--- src/rtl/pipe_hazard_ctrl.sv ---
// Stall/flush sequencer around the EX-stage ALU: load-use bubbles, jump redirects with
// a multi-cycle front-end flush, whole-pipe freeze on memory busy, saturating perf counters.
//
// state | meaning
// ------+-------------------------------------------------------------
// RUN   | normal issue; reacts to jumps, load-use hazards, mem busy
// FLUSH | front end being flushed after a redirect; fcnt_q cycles remain after this one
module pipe_hazard_ctrl #(
  parameter int FLUSH_CYCLES = 2,
  parameter int CNT_W        = 32,
  parameter int REG_W        = 5
) (
  input  logic             i_clk,
  input  logic             i_reset_n,
  input  logic [REG_W-1:0] i_id_rs1,
  input  logic [REG_W-1:0] i_id_rs2,
  input  logic             i_id_use_rs1,
  input  logic             i_id_use_rs2,
  input  logic [REG_W-1:0] i_ex_rd,
  input  logic             i_ex_memread,
  input  logic             i_ex_jmp,
  input  logic [31:0]      i_ex_jmp_pc,
  input  logic             i_mem_busy,
  output logic             o_stall_front,
  output logic             o_stall_all,
  output logic             o_bubble_ex,
  output logic             o_flush_id,
  output logic             o_redirect,
  output logic [31:0]      o_redirect_pc,
  output logic [CNT_W-1:0] o_stall_cnt,
  output logic [CNT_W-1:0] o_flush_cnt
);

  typedef enum logic {
    RUN   = 1'b0,
    FLUSH = 1'b1
  } state_e;

  // The redirect cycle itself is the first flush cycle, so FLUSH covers the remaining ones.
  localparam logic [3:0] FCNT_INIT = (FLUSH_CYCLES > 1) ? 4'(FLUSH_CYCLES - 2) : 4'd0;
  localparam logic [CNT_W-1:0] CNT_ONE = {{(CNT_W-1){1'b0}}, 1'b1};

  state_e           state_q, state_d;
  logic [3:0]       fcnt_q, fcnt_d;
  logic [CNT_W-1:0] stall_cnt_q, stall_cnt_d;
  logic [CNT_W-1:0] flush_cnt_q, flush_cnt_d;
  logic             luh;

  assign luh = i_ex_memread && (i_ex_rd != '0) &&
               ((i_id_use_rs1 && (i_id_rs1 == i_ex_rd)) ||
                (i_id_use_rs2 && (i_id_rs2 == i_ex_rd)));

  always_ff @(posedge i_clk or negedge i_reset_n) begin
    if (!i_reset_n) begin
      state_q     <= RUN;
      fcnt_q      <= 4'd0;
      stall_cnt_q <= '0;
      flush_cnt_q <= '0;
    end else begin
      state_q     <= state_d;
      fcnt_q      <= fcnt_d;
      stall_cnt_q <= stall_cnt_d;
      flush_cnt_q <= flush_cnt_d;
    end
  end

  always_comb begin
    state_d       = state_q;
    fcnt_d        = fcnt_q;
    stall_cnt_d   = stall_cnt_q;
    flush_cnt_d   = flush_cnt_q;
    o_stall_front = 1'b0;
    o_stall_all   = 1'b0;
    o_bubble_ex   = 1'b0;
    o_flush_id    = 1'b0;
    o_redirect    = 1'b0;
    o_redirect_pc = 32'h0;

    // Outputs are Mealy, so they must be gated explicitly while reset is asserted.
    if (!i_reset_n) begin
      state_d = RUN;
    end else if (i_mem_busy) begin
      o_stall_all   = 1'b1;
      o_stall_front = 1'b1;
    end else begin
      unique case (state_q)
        RUN: begin
          if (i_ex_jmp) begin
            o_redirect    = 1'b1;
            o_redirect_pc = i_ex_jmp_pc;
            o_flush_id    = 1'b1;
            o_bubble_ex   = 1'b1;
            if (flush_cnt_q != '1) flush_cnt_d = flush_cnt_q + CNT_ONE;
            if (FLUSH_CYCLES > 1) begin
              state_d = FLUSH;
              fcnt_d  = FCNT_INIT;
            end
          end else if (luh) begin
            o_stall_front = 1'b1;
            o_bubble_ex   = 1'b1;
            if (stall_cnt_q != '1) stall_cnt_d = stall_cnt_q + CNT_ONE;
          end
        end
        FLUSH: begin
          o_flush_id  = 1'b1;
          o_bubble_ex = 1'b1;
          if (fcnt_q == 4'd0) state_d = RUN;
          else                fcnt_d  = fcnt_q - 4'd1;
        end
        default: state_d = RUN;
      endcase
    end
  end

  assign o_stall_cnt = stall_cnt_q;
  assign o_flush_cnt = flush_cnt_q;

endmodule

--- config.mk ---
export PLATFORM = ihp-sg13g2
export DESIGN_NAME = pipe_hazard_ctrl
export DESIGN_NICKNAME = d
export VERILOG_FILES = /design/src/rtl/pipe_hazard_ctrl.sv
export SDC_FILE = /design/constraint.sdc
export NUM_CORES = 1
export LEC_CHECK = 0
export ABC_AREA = 1
export BUFFER_PORTS_ARGS = -buffer_cell sg13g2_buf_4
export CORE_ASPECT_RATIO = 1.25
export CORE_MARGIN = 17
export CORE_UTILIZATION = 35
export DETAILED_ROUTE_END_ITERATION = 16
export PLACE_DENSITY = 0.57
export SLEW_MARGIN = 20
export SYNTH_ARGS = -nofsm -noshare
export SYNTH_HDL_FRONTEND = slang
export SYNTH_SLANG_ARGS = --single-unit
--- constraint.sdc ---
create_clock -name i_clk -period 2.7 [get_ports i_clk]
set_clock_uncertainty 0.15 [all_clocks]
set_input_delay 0.135 -clock i_clk [delete_from_list [all_inputs] [get_ports i_clk]]
set_output_delay 0.135 -clock i_clk [all_outputs]
set_load 0.02 [all_outputs]
==> results of run 1 <==
## routing by layer
metal | vias up | part of all wire (%) | track usage [%]
Metal3 | 72 | 41 | 11.7
Metal5 | - | 0 | 0
Metal4 | 0 | 2.4 | 0.140
Metal1 | 2268 | - | -
Metal2 | 1877 | 57 | 22.0
## cells in the mapped netlist
| master | n | area, um2 |
|---|---|---|
| nand2_1 | 157 | 1140 |
| dfrbpq_1 | 69 | 3380 |
| nand3_1 | 62 | 562 |
| inv_1 | 52 | 283 |
| nor2b_1 | 48 | 435 |
| xnor2_1 | 31 | 450 |
| nor2_1 | 28 | 203 |
| xor2_1 | 18 | 261 |
| buf_1 | 17 | 123 |
| a21oi_1 | 14 | 127 |
| nand4_1 | 13 | 142 |
| o21ai_1 | 13 | 118 |
| nor3_1 | 9 | 81.6 |
| nor3_2 | 5 | 81.6 |
| a221oi_1 | 3 | 43.5 |
| buf_8 | 3 | 70.8 |
| buf_2 | 2 | 18.1 |
| nand2_2 | 2 | 21.8 |
| nand3b_1 | 2 | 25.4 |
| a22oi_1 | 1 | 10.8 |
| and3_1 | 1 | 12.7 |
| buf_4 | 1 | 14.5 |
| nand2b_1 | 1 | 9.07 |
| nor4_1 | 1 | 10.9 |
## area by class of cell
| cell class | count | area [um2] | share of cell area (%) |
|---|---|---|---|
| Multi-Input combinational cell | 409 | 3780 | 34.2 |
| Sequential cell | 69 | 3390 | 30.6 |
| Inverter | 52 | 283 | 2.56 |
| Clock inverter | 11 | 59.9 | 0.541 |
| Timing Repair Buffer | 225 | 2780 | 25.1 |
| Clock buffer | 21 | 778 | 7.03 |
## kinds of logic after synthesis
group	after synthesis	synth area share (%)
xor+xnor	49	9.33
compound gates	31	3.93
buf+inv	75	6.69
simple gates	329	35.7
flops	69	44.3
## worst max-delay path, cell delays in order (launching register included)
cell,delay [ns]
dfrbpq_1,0.18
nand2_1,0.09
nor2_1,0.09
nand2_2,0.07
nor2b_2,0.06
buf_1,0.10
nand2_2,0.07
nor3_2,0.11
nand4_1,0.14
nand3b_1,0.18
nor4_2,0.11
and3_1,0.16
nand4_1,0.17
nor3_2,0.14
nand3_1,0.13
buf_2,0.12
buf_2,0.11
nand2_1,0.07
inv_1,0.04
a21oi_1,0.06
## where the power goes
part	internal [mW]	switching, mW
Clock	0.914	0.377
Combinational	0.135	0.120
Sequential	1.43	0.0241
## registers in the layout, summed over array words and instances (netlist names)
signal / flops
fcnt_q: 4
o_flush_cnt: 32
o_stall_cnt: 32
state_q: 1
## worst paths after layout
check,start,depth (start not counted),endpoint,slack [ns]
worst max-delay path,o_flush_cnt[0],19,o_flush_cnt[25],0.22
worst min-delay path,i_ex_jmp,4,fcnt_q[3],0.06
worst max register to register,o_flush_cnt[0],19,o_flush_cnt[25],0.22
worst min register to register,fcnt_q[3],2,fcnt_q[3],0.12
max in group asynchronous,i_reset_n,6,o_stall_cnt[3],1.26
min in group asynchronous,i_reset_n,2,o_flush_cnt[8],0.25
## repair_timing
item                       in CTS  in global routing
setup endpoints to repair      21                 32
hold endpoints to repair        3                  0
hold buffers                    2                  0
resized for setup               1                 12
setup buffers                   1                  6
pin swaps                       1                  5
gates cloned                    0                  0
==> flow_summary.ini, run 1 <==
[place]
io_buffers = 154
place_ws_ns = -0.0472
place_hpwl_um = 16300
dpl_cell_area_um2 = 10100
place_inst = 746
gp_congestion = 0.654

[setup_path]
start_kind = flip-flop
endpoint_kind = flip-flop
path_max_fanout = 7
arrival_ns = 2.50
cp.required_ns = 2.72
worstSetupPathType = reg -> reg

[clock_tree]
cts_tree = built
cts_made_buffers = 17
root_buffer = buf_8
cts_buffer_depth = 2
clock-sinks = 69
clock_latency_ns = 0.29
htreeDepth = 4
clkTransAtPathRegs_ns = 0.03

[yosys]
syn_area_per_cell_um2 = 13.8
syn_area_um2 = 7630
synth.distinct_cells = 24
ys_ff_latch = 69
ys_warn_count = 1
synth_nets = 607
syn_inst = 553
ys_seq_area_share_pct = 44.3

[job]
cap_violations = 0

[routing]
viasPerCell = 5.36
metal4_length_um = 470
drt_iter0_drc = 241
wl_metal3_um = 8030
drc = 0
wl_metal2_um = 11100
wl_per_cell_um = 24.9
ant_nets = 0
wl_um = 19600
drt-pass1-iter-count = 4
routed-via-count = 4217

[grt]
antenna_found_initial = 0
grt_overflow = 0
grt_use_total_pct = 8.11
grt_max_degree = 17
grt_pass1_vias = 4239
grt_pass1_wl_um = 30000

[sta]
fin_hold_ws_ns = 0.0627
fanout_violations = 1
max_slew.worst_pin.slew_ns = 0.388
fin_crit_ns = 2.48
max_slew_margin_pct = 84.5
setup_viol_count_final = 0
period_share_pct = 91.8
setup-tns-final_ns = 0
clock.fmax_mhz = 403
slew_viol_final = 0
fin_ws_ns = 0.221
finalHoldViolCount = 0

[pwr]
p_leak_nw = 724
power.total_mw = 3.00
p_per_area_nw_per_um2 = 271
irDropWorstVdd_v = 0.00372

[floorplanning]
tap_cells = 0
fp.dieW_um = 166
start_util_pct = 35.7
num_rows = 43
die_area_um2 = 33000
fp.coreArea_um2 = 21400
dieHeight_um = 199
ioPinCount = 155

[layout]
area_growth_pct = 45.2
fin_util_pct = 51.8
mostFrequentLayoutCells = nand2_1, buf_4, buf_1
final_cells = 787
n_antenna_cell = 0
fin_nets = 828
final_common_cell = nand2_1
nFillCells = 1252
design_area_um2 = 11100
drive_gt1_share_pct = 24.8

[outcome]
violations = max-fanout violations
status = finished, violations left

[min_path]
hold_class = in -> reg
Power figures use the tool's default switching activity.
==> run 2, diff against run 1 <==
- CORE_MARGIN: 17 -> 20
==> run 2 against run 1 <==
  * The run still ends with max-fanout violations unresolved
  * Sequential cell count did not move
  * Worst setup slack improved by 0.045 ns
  * Via count fell by 2.2%
  * Sequential power barely moved
  * Register-to-register slack improved by 0.05 ns
  * First-iteration DRC count fell by 31%
  * Non-clock buffer count fell by 6
  * Critical path depth did not move
  * Fmax rose by 1.9%
  * Cell count fell by 1.3%
  * Critical path type unchanged
  * Highest routed layer unchanged
==> flow_summary.ini, run 2 (same netlist as run 1, synthesis figures left out) <==
[pwr]
swShare_pct = 17.2
combPwrFrac_pct = 8.6
p_per_area_nw_per_um2 = 270
clockPowerShare_pct = 42.5
pwr-share-seq_pct = 48.9
p_leak_nw = 703
p_int_mw = 2.46
irDropWorstVdd_v = 0.0106
power_switching_mw = 0.510

[layout]
design_area_um2 = 11000
fin_util_pct = 52.7
n_antenna_cell = 0
final_common_cell = buf_4
area_growth_pct = 44.4
mostFrequentLayoutCells = buf_4, nand2_1, dfrbpq_1
fin_nets = 822
drive_gt1_share_pct = 25.7

[outcome]
violations = max-fanout violations
status = finished, violations left

[setup_path]
cp.required_ns = 2.71
worstSetupPathType = reg -> reg
arrival_ns = 2.44
path_max_fanout = 7
endpoint_kind = flip-flop
start_kind = flip-flop

[grt]
grt_overflow = 0
grt_pass1_vias = 4161
grt_max_degree = 17
grt_use_total_pct = 7.57
antenna_found_initial = 0
grt_pass1_wl_um = 29500

[routing]
drt-pass1-iter-count = 4
viasPerCell = 5.31
ant_nets = 0
routed-via-count = 4125
wl_metal2_um = 11100
drt_iter0_drc = 167
wl_per_cell_um = 25.2
wl_metal3_um = 7880
metal4_length_um = 609
wl_um = 19600
drc = 0

[clock_tree]
clock-sinks = 69
cts_made_buffers = 17
clock_latency_ns = 0.30
cts_buffer_depth = 2
cts_tree = built
htreeDepth = 4
clkTransAtPathRegs_ns = 0.03
root_buffer = buf_8

[floorplanning]
tap_cells = 0
fp.coreArea_um2 = 20900
dieHeight_um = 205
die_area_um2 = 35300
num_rows = 42
ioPinCount = 155
start_util_pct = 36.5
fp.dieW_um = 172

[place]
gp_congestion = 0.692
dpl_cell_area_um2 = 10000
place_hpwl_um = 16500
io_buffers = 154

[sta]
setup_viol_count_final = 0
period_share_pct = 90.1
max_slew.worst_pin.slew_ns = 0.339
fin_crit_ns = 2.43
slew_viol_final = 0
finalHoldViolCount = 0
clock.fmax_mhz = 411
fanout_violations = 1
max_slew_margin_pct = 86.5

[job]
cap_violations = 0

[min_path]
hold_class = in -> reg
-- run 2: layout make-up --
class                   count  area [um2]
clock inverters            11        59.9
fillers                  1179        9870
flip-flops and latches     69        3390
clock buffers              17         749
inverters                  52         283
repair buffers            219        2740
multi-input cells         409        3800
-- run 2: worst paths after layout --
| path | from | end | slack, ns | depth (start not counted) |
|---|---|---|---|---|
| worst max-delay path | o_flush_cnt[2] | o_flush_cnt[25] | 0.27 | 19 |
| worst min-delay path | i_ex_jmp | o_flush_cnt[5] | 0.05 | 5 |
| worst max register to register | o_flush_cnt[2] | o_flush_cnt[25] | 0.27 | 19 |
| worst min register to register | fcnt_q[3] | fcnt_q[3] | 0.11 | 2 |
| max in group asynchronous | i_reset_n | o_stall_cnt[29] | 1.34 | 5 |
| min in group asynchronous | i_reset_n | o_flush_cnt[8] | 0.25 | 2 |
-- run 2: power by group through the flow --
stage,combinational [mW],clock [mW],sequential (mW)
final,0.255,1.26,1.45
after CTS,0.256,1.28,1.45
after global placement,0.248,0,1.46
after global routing,0.276,1.33,1.46
after floorplan,0.0914,0,1.48
after detailed placement,0.253,0,1.46
-- run 2: stage by stage --
stage	power [mW]	hold slack, ns	setup TNS [ns]	worst slack, ns	std cells
detailed placement	1.72	0.109	-0.156	-0.0267	740
CTS	2.99	0.0443	0	0.0311	771
floorplan	1.57	0.0820	0	0.00190	553
finish	2.97	0.0483	0	0.266	777
global route	3.07	0.0278	-0.0560	-0.0251	777
global placement	1.71	0.109	-0.158	-0.0286	740
-- run 2: timing repair --
item / CTS / global route
setup buffers: 1 / 6
setup endpoints to repair: 12 / 32
pin swaps: 0 / 2
endpoints found under the hold margin: 4 / 0
hold buffers: 2 / 0
resized for setup: 2 / 14
-- run 2: per-layer routing --
| metal | up-vias | share of wire [%] | track usage, % |
|---|---|---|---|
| Metal4 | 0 | 3.1 | 0.572 |
| Metal3 | 68 | 40 | 11.0 |
| Metal5 | - | 0 | 0 |
| Metal1 | 2258 | - | - |
| Metal2 | 1799 | 57 | 19.7 |
-- run 2: critical path, cell delays in order (launching register included) --
cell	delay (ns)
dfrbpq_2	0.20
inv_1	0.06
nor2_1	0.08
nand2_2	0.07
nor2b_2	0.08
nand2_2	0.07
nor3_2	0.10
nand4_1	0.13
nand3b_1	0.20
nor4_2	0.11
and3_1	0.17
nand4_1	0.11
buf_2	0.12
nor3_2	0.08
nand3_1	0.14
buf_2	0.13
buf_2	0.11
nand2_1	0.05
inv_1	0.04
a21oi_1	0.06
==> run 3, diff against run 2 <==
- CELL_PAD_IN_SITES_DETAIL_PLACEMENT: unset -> 0
- CELL_PAD_IN_SITES_GLOBAL_PLACEMENT: unset -> 2
- CORE_MARGIN: 20 -> unset
- CORE_UTILIZATION: 35 -> 28
- PLACE_DENSITY: 0.57 -> 0.73
==> run 3 against run 2 <==
  * Sequential power hardly changed
  * Critical path type unchanged
  * Clock power is 3% higher
  * Largest cell class unchanged
  * Routed wire length is 4.8% higher
  * Largest power group unchanged
  * The run still ends with max-fanout violations unresolved
==> flow_summary.ini, run 3 (same netlist as run 1, synthesis figures left out) <==
[layout]
drive_gt1_share_pct = 25.8
n_antenna_cell = 0
multi_input_area_um2 = 3770
fin_nets = 824
area_growth_pct = 45.4
final_cells = 783
regArea_um2 = 3390
final_common_cell = buf_4
fin_util_pct = 41.6
nFillCells = 1692
mostFrequentLayoutCells = buf_4, nand2_1, dfrbpq_1

[sta]
max_slew.worst_pin.slew_ns = 0.382
setup_viol_count_final = 0
fanout_violations = 1
period_share_pct = 91.0
slew_viol_final = 0
fin_crit_ns = 2.46
max_slew_margin_pct = 84.8
finalHoldViolCount = 0
clock.fmax_mhz = 407

[setup_path]
start_kind = flip-flop
crit_slowest_cell = dfrbpq_1
timing.rr.start = o_flush_cnt[1]
reg2reg_to = o_flush_cnt[25]
arrival_ns = 2.49
path_max_fanout = 7
worstSetupPathType = reg -> reg
cp.required_ns = 2.73
endpoint_kind = flip-flop
critPathTopFamily = simple AND/OR/NAND/NOR gates
reg2reg_slack_ns = 0.24
max_stage_delay_ns = 0.18
crit_chain = nand2_1 -> nor2_1 -> nand2_2 -> nor2b_2 -> nand2_2 -> nor3_2 -> nand4_1 -> nand3b_1 -> nor4_1 -> and3_1 -> nand4_1 -> buf_4 -> nor3_1 -> nand3_1 -> buf_4 -> buf_1 -> nand2_1 -> inv_1 -> a21oi_1
reg2regPathDepth = 19
path_buf_inv = 4

[pwr]
combPwrFrac_pct = 9.0
p_int_mw = 2.48
power_switching_mw = 0.537
pwr-share-seq_pct = 47.8
irDropWorstVdd_v = 0.00726
swShare_pct = 17.8
p_per_area_nw_per_um2 = 272
p_leak_nw = 1050
clockPowerShare_pct = 43.2

[grt]
grt_pass1_vias = 4365
grt_overflow = 0
grt_max_degree = 17
grt_use_total_pct = 6.99
grt_pass1_wl_um = 31200
antenna_found_initial = 0

[routing]
wl_per_cell_um = 26.3
drt_iter0_drc = 216
viasPerCell = 5.29
routed-via-count = 4139
metal4_length_um = 267
ant_nets = 0
drt-pass1-iter-count = 4
wl_metal2_um = 11200
drc = 0
wl_um = 20600
wl_metal3_um = 9080

[clock_tree]
root_buffer = buf_8
htreeDepth = 4
cts_tree = built
cts_made_buffers = 17
clock-sinks = 69
clock_latency_ns = 0.30
cts_buffer_depth = 2
clkTransAtPathRegs_ns = 0.03

[min_path]
hold_class = in -> reg
hold_path_depth = 4
min_from = i_ex_jmp
hold_path_end = fcnt_q[3]

[floorplanning]
die_area_um2 = 40100
num_rows = 48
fp.dieW_um = 183
ioPinCount = 155
tap_cells = 0
start_util_pct = 28.6
dieHeight_um = 220
fp.coreArea_um2 = 26600

[place]
place_inst = 742
io_buffers = 154
place_hpwl_um = 17100
gp_congestion = 0.720

[job]
cap_violations = 0

[outcome]
violations = max-fanout violations
status = finished, violations left
-- run 3: power by group through the flow --
| stage | sequential, mW | clock [mW] | combinational [mW] |
|---|---|---|---|
| after global routing | 1.45 | 1.38 | 0.295 |
| after detailed placement | 1.46 | 0 | 0.267 |
| after floorplan | 1.48 | 0 | 0.0914 |
| after CTS | 1.44 | 1.32 | 0.271 |
| final | 1.44 | 1.30 | 0.270 |
| after global placement | 1.46 | 0 | 0.263 |
-- run 3: worst register-to-register path, delay by kind of cell, from the launching register on --
family	cells	stage delay [ns]
buffers and inverters	4	0.39
DFF	1	0.18
and+or+nand+nor	14	1.61
AOI/OAI and AO/OA	1	0.05
-- run 3: final cells by class --
cell class | count | share of cell area, %
inverters | 52 | 2.55
clock buffers | 21 | 7.02
flip-flops and latches | 69 | 30.5
multi-input cells | 409 | 34.0
repair buffers | 221 | 25.4
clock inverters | 11 | 0.540
-- run 3: metal layers --
layer | up-vias | share of wire, % | track usage, %
Metal5 | - | 0 | 0
Metal4 | 0 | 1.3 | 0
Metal2 | 1824 | 55 | 17.7
Metal1 | 2258 | - | -
Metal3 | 57 | 44 | 11.0
-- run 3: per-stage QoR --
stage / hold WS [ns] / cell area (um2) / setup TNS [ns] / worst slack (ns) / power (mW)
floorplan: 0.0820 / 7630 / 0 / 0.00190 / 1.57
global placement: 0.106 / 10100 / 0 / 0.00332 / 1.72
detailed placement: 0.115 / 10100 / -0.0456 / -0.0134 / 1.72
global route: 0.0914 / 11100 / -0.244 / -0.0465 / 3.12
finish: 0.0474 / 11100 / 0 / 0.242 / 3.02
CTS: 0.0319 / 11000 / 0 / 0.0132 / 3.04
-- run 3: how the worst max path moves through the flow --
stage / from / endpoint / cells after the start
final: o_flush_cnt[1] / o_flush_cnt[25] / 19
after global routing: o_flush_cnt[2] / o_flush_cnt[12] / 18
after CTS: o_flush_cnt[0] / o_flush_cnt[15] / 18
after detailed placement: o_flush_cnt[0] / o_flush_cnt[21] / 17
after global placement: o_flush_cnt[0] / o_flush_cnt[23] / 17
after floorplan: o_stall_cnt[3] / o_stall_cnt[0] / 15
-- run 3: repair_timing --
| action | 4_1_cts | 5_1_grt |
|---|---|---|
| setup buffers | 1 | 6 |
| hold endpoints to repair | 3 | 0 |
| hold buffers | 2 | 0 |
| setup endpoints to repair | 23 | 32 |
| cloned | 0 | 0 |
| pin swaps | 0 | 1 |
| gates resized for setup | 1 | 11 |
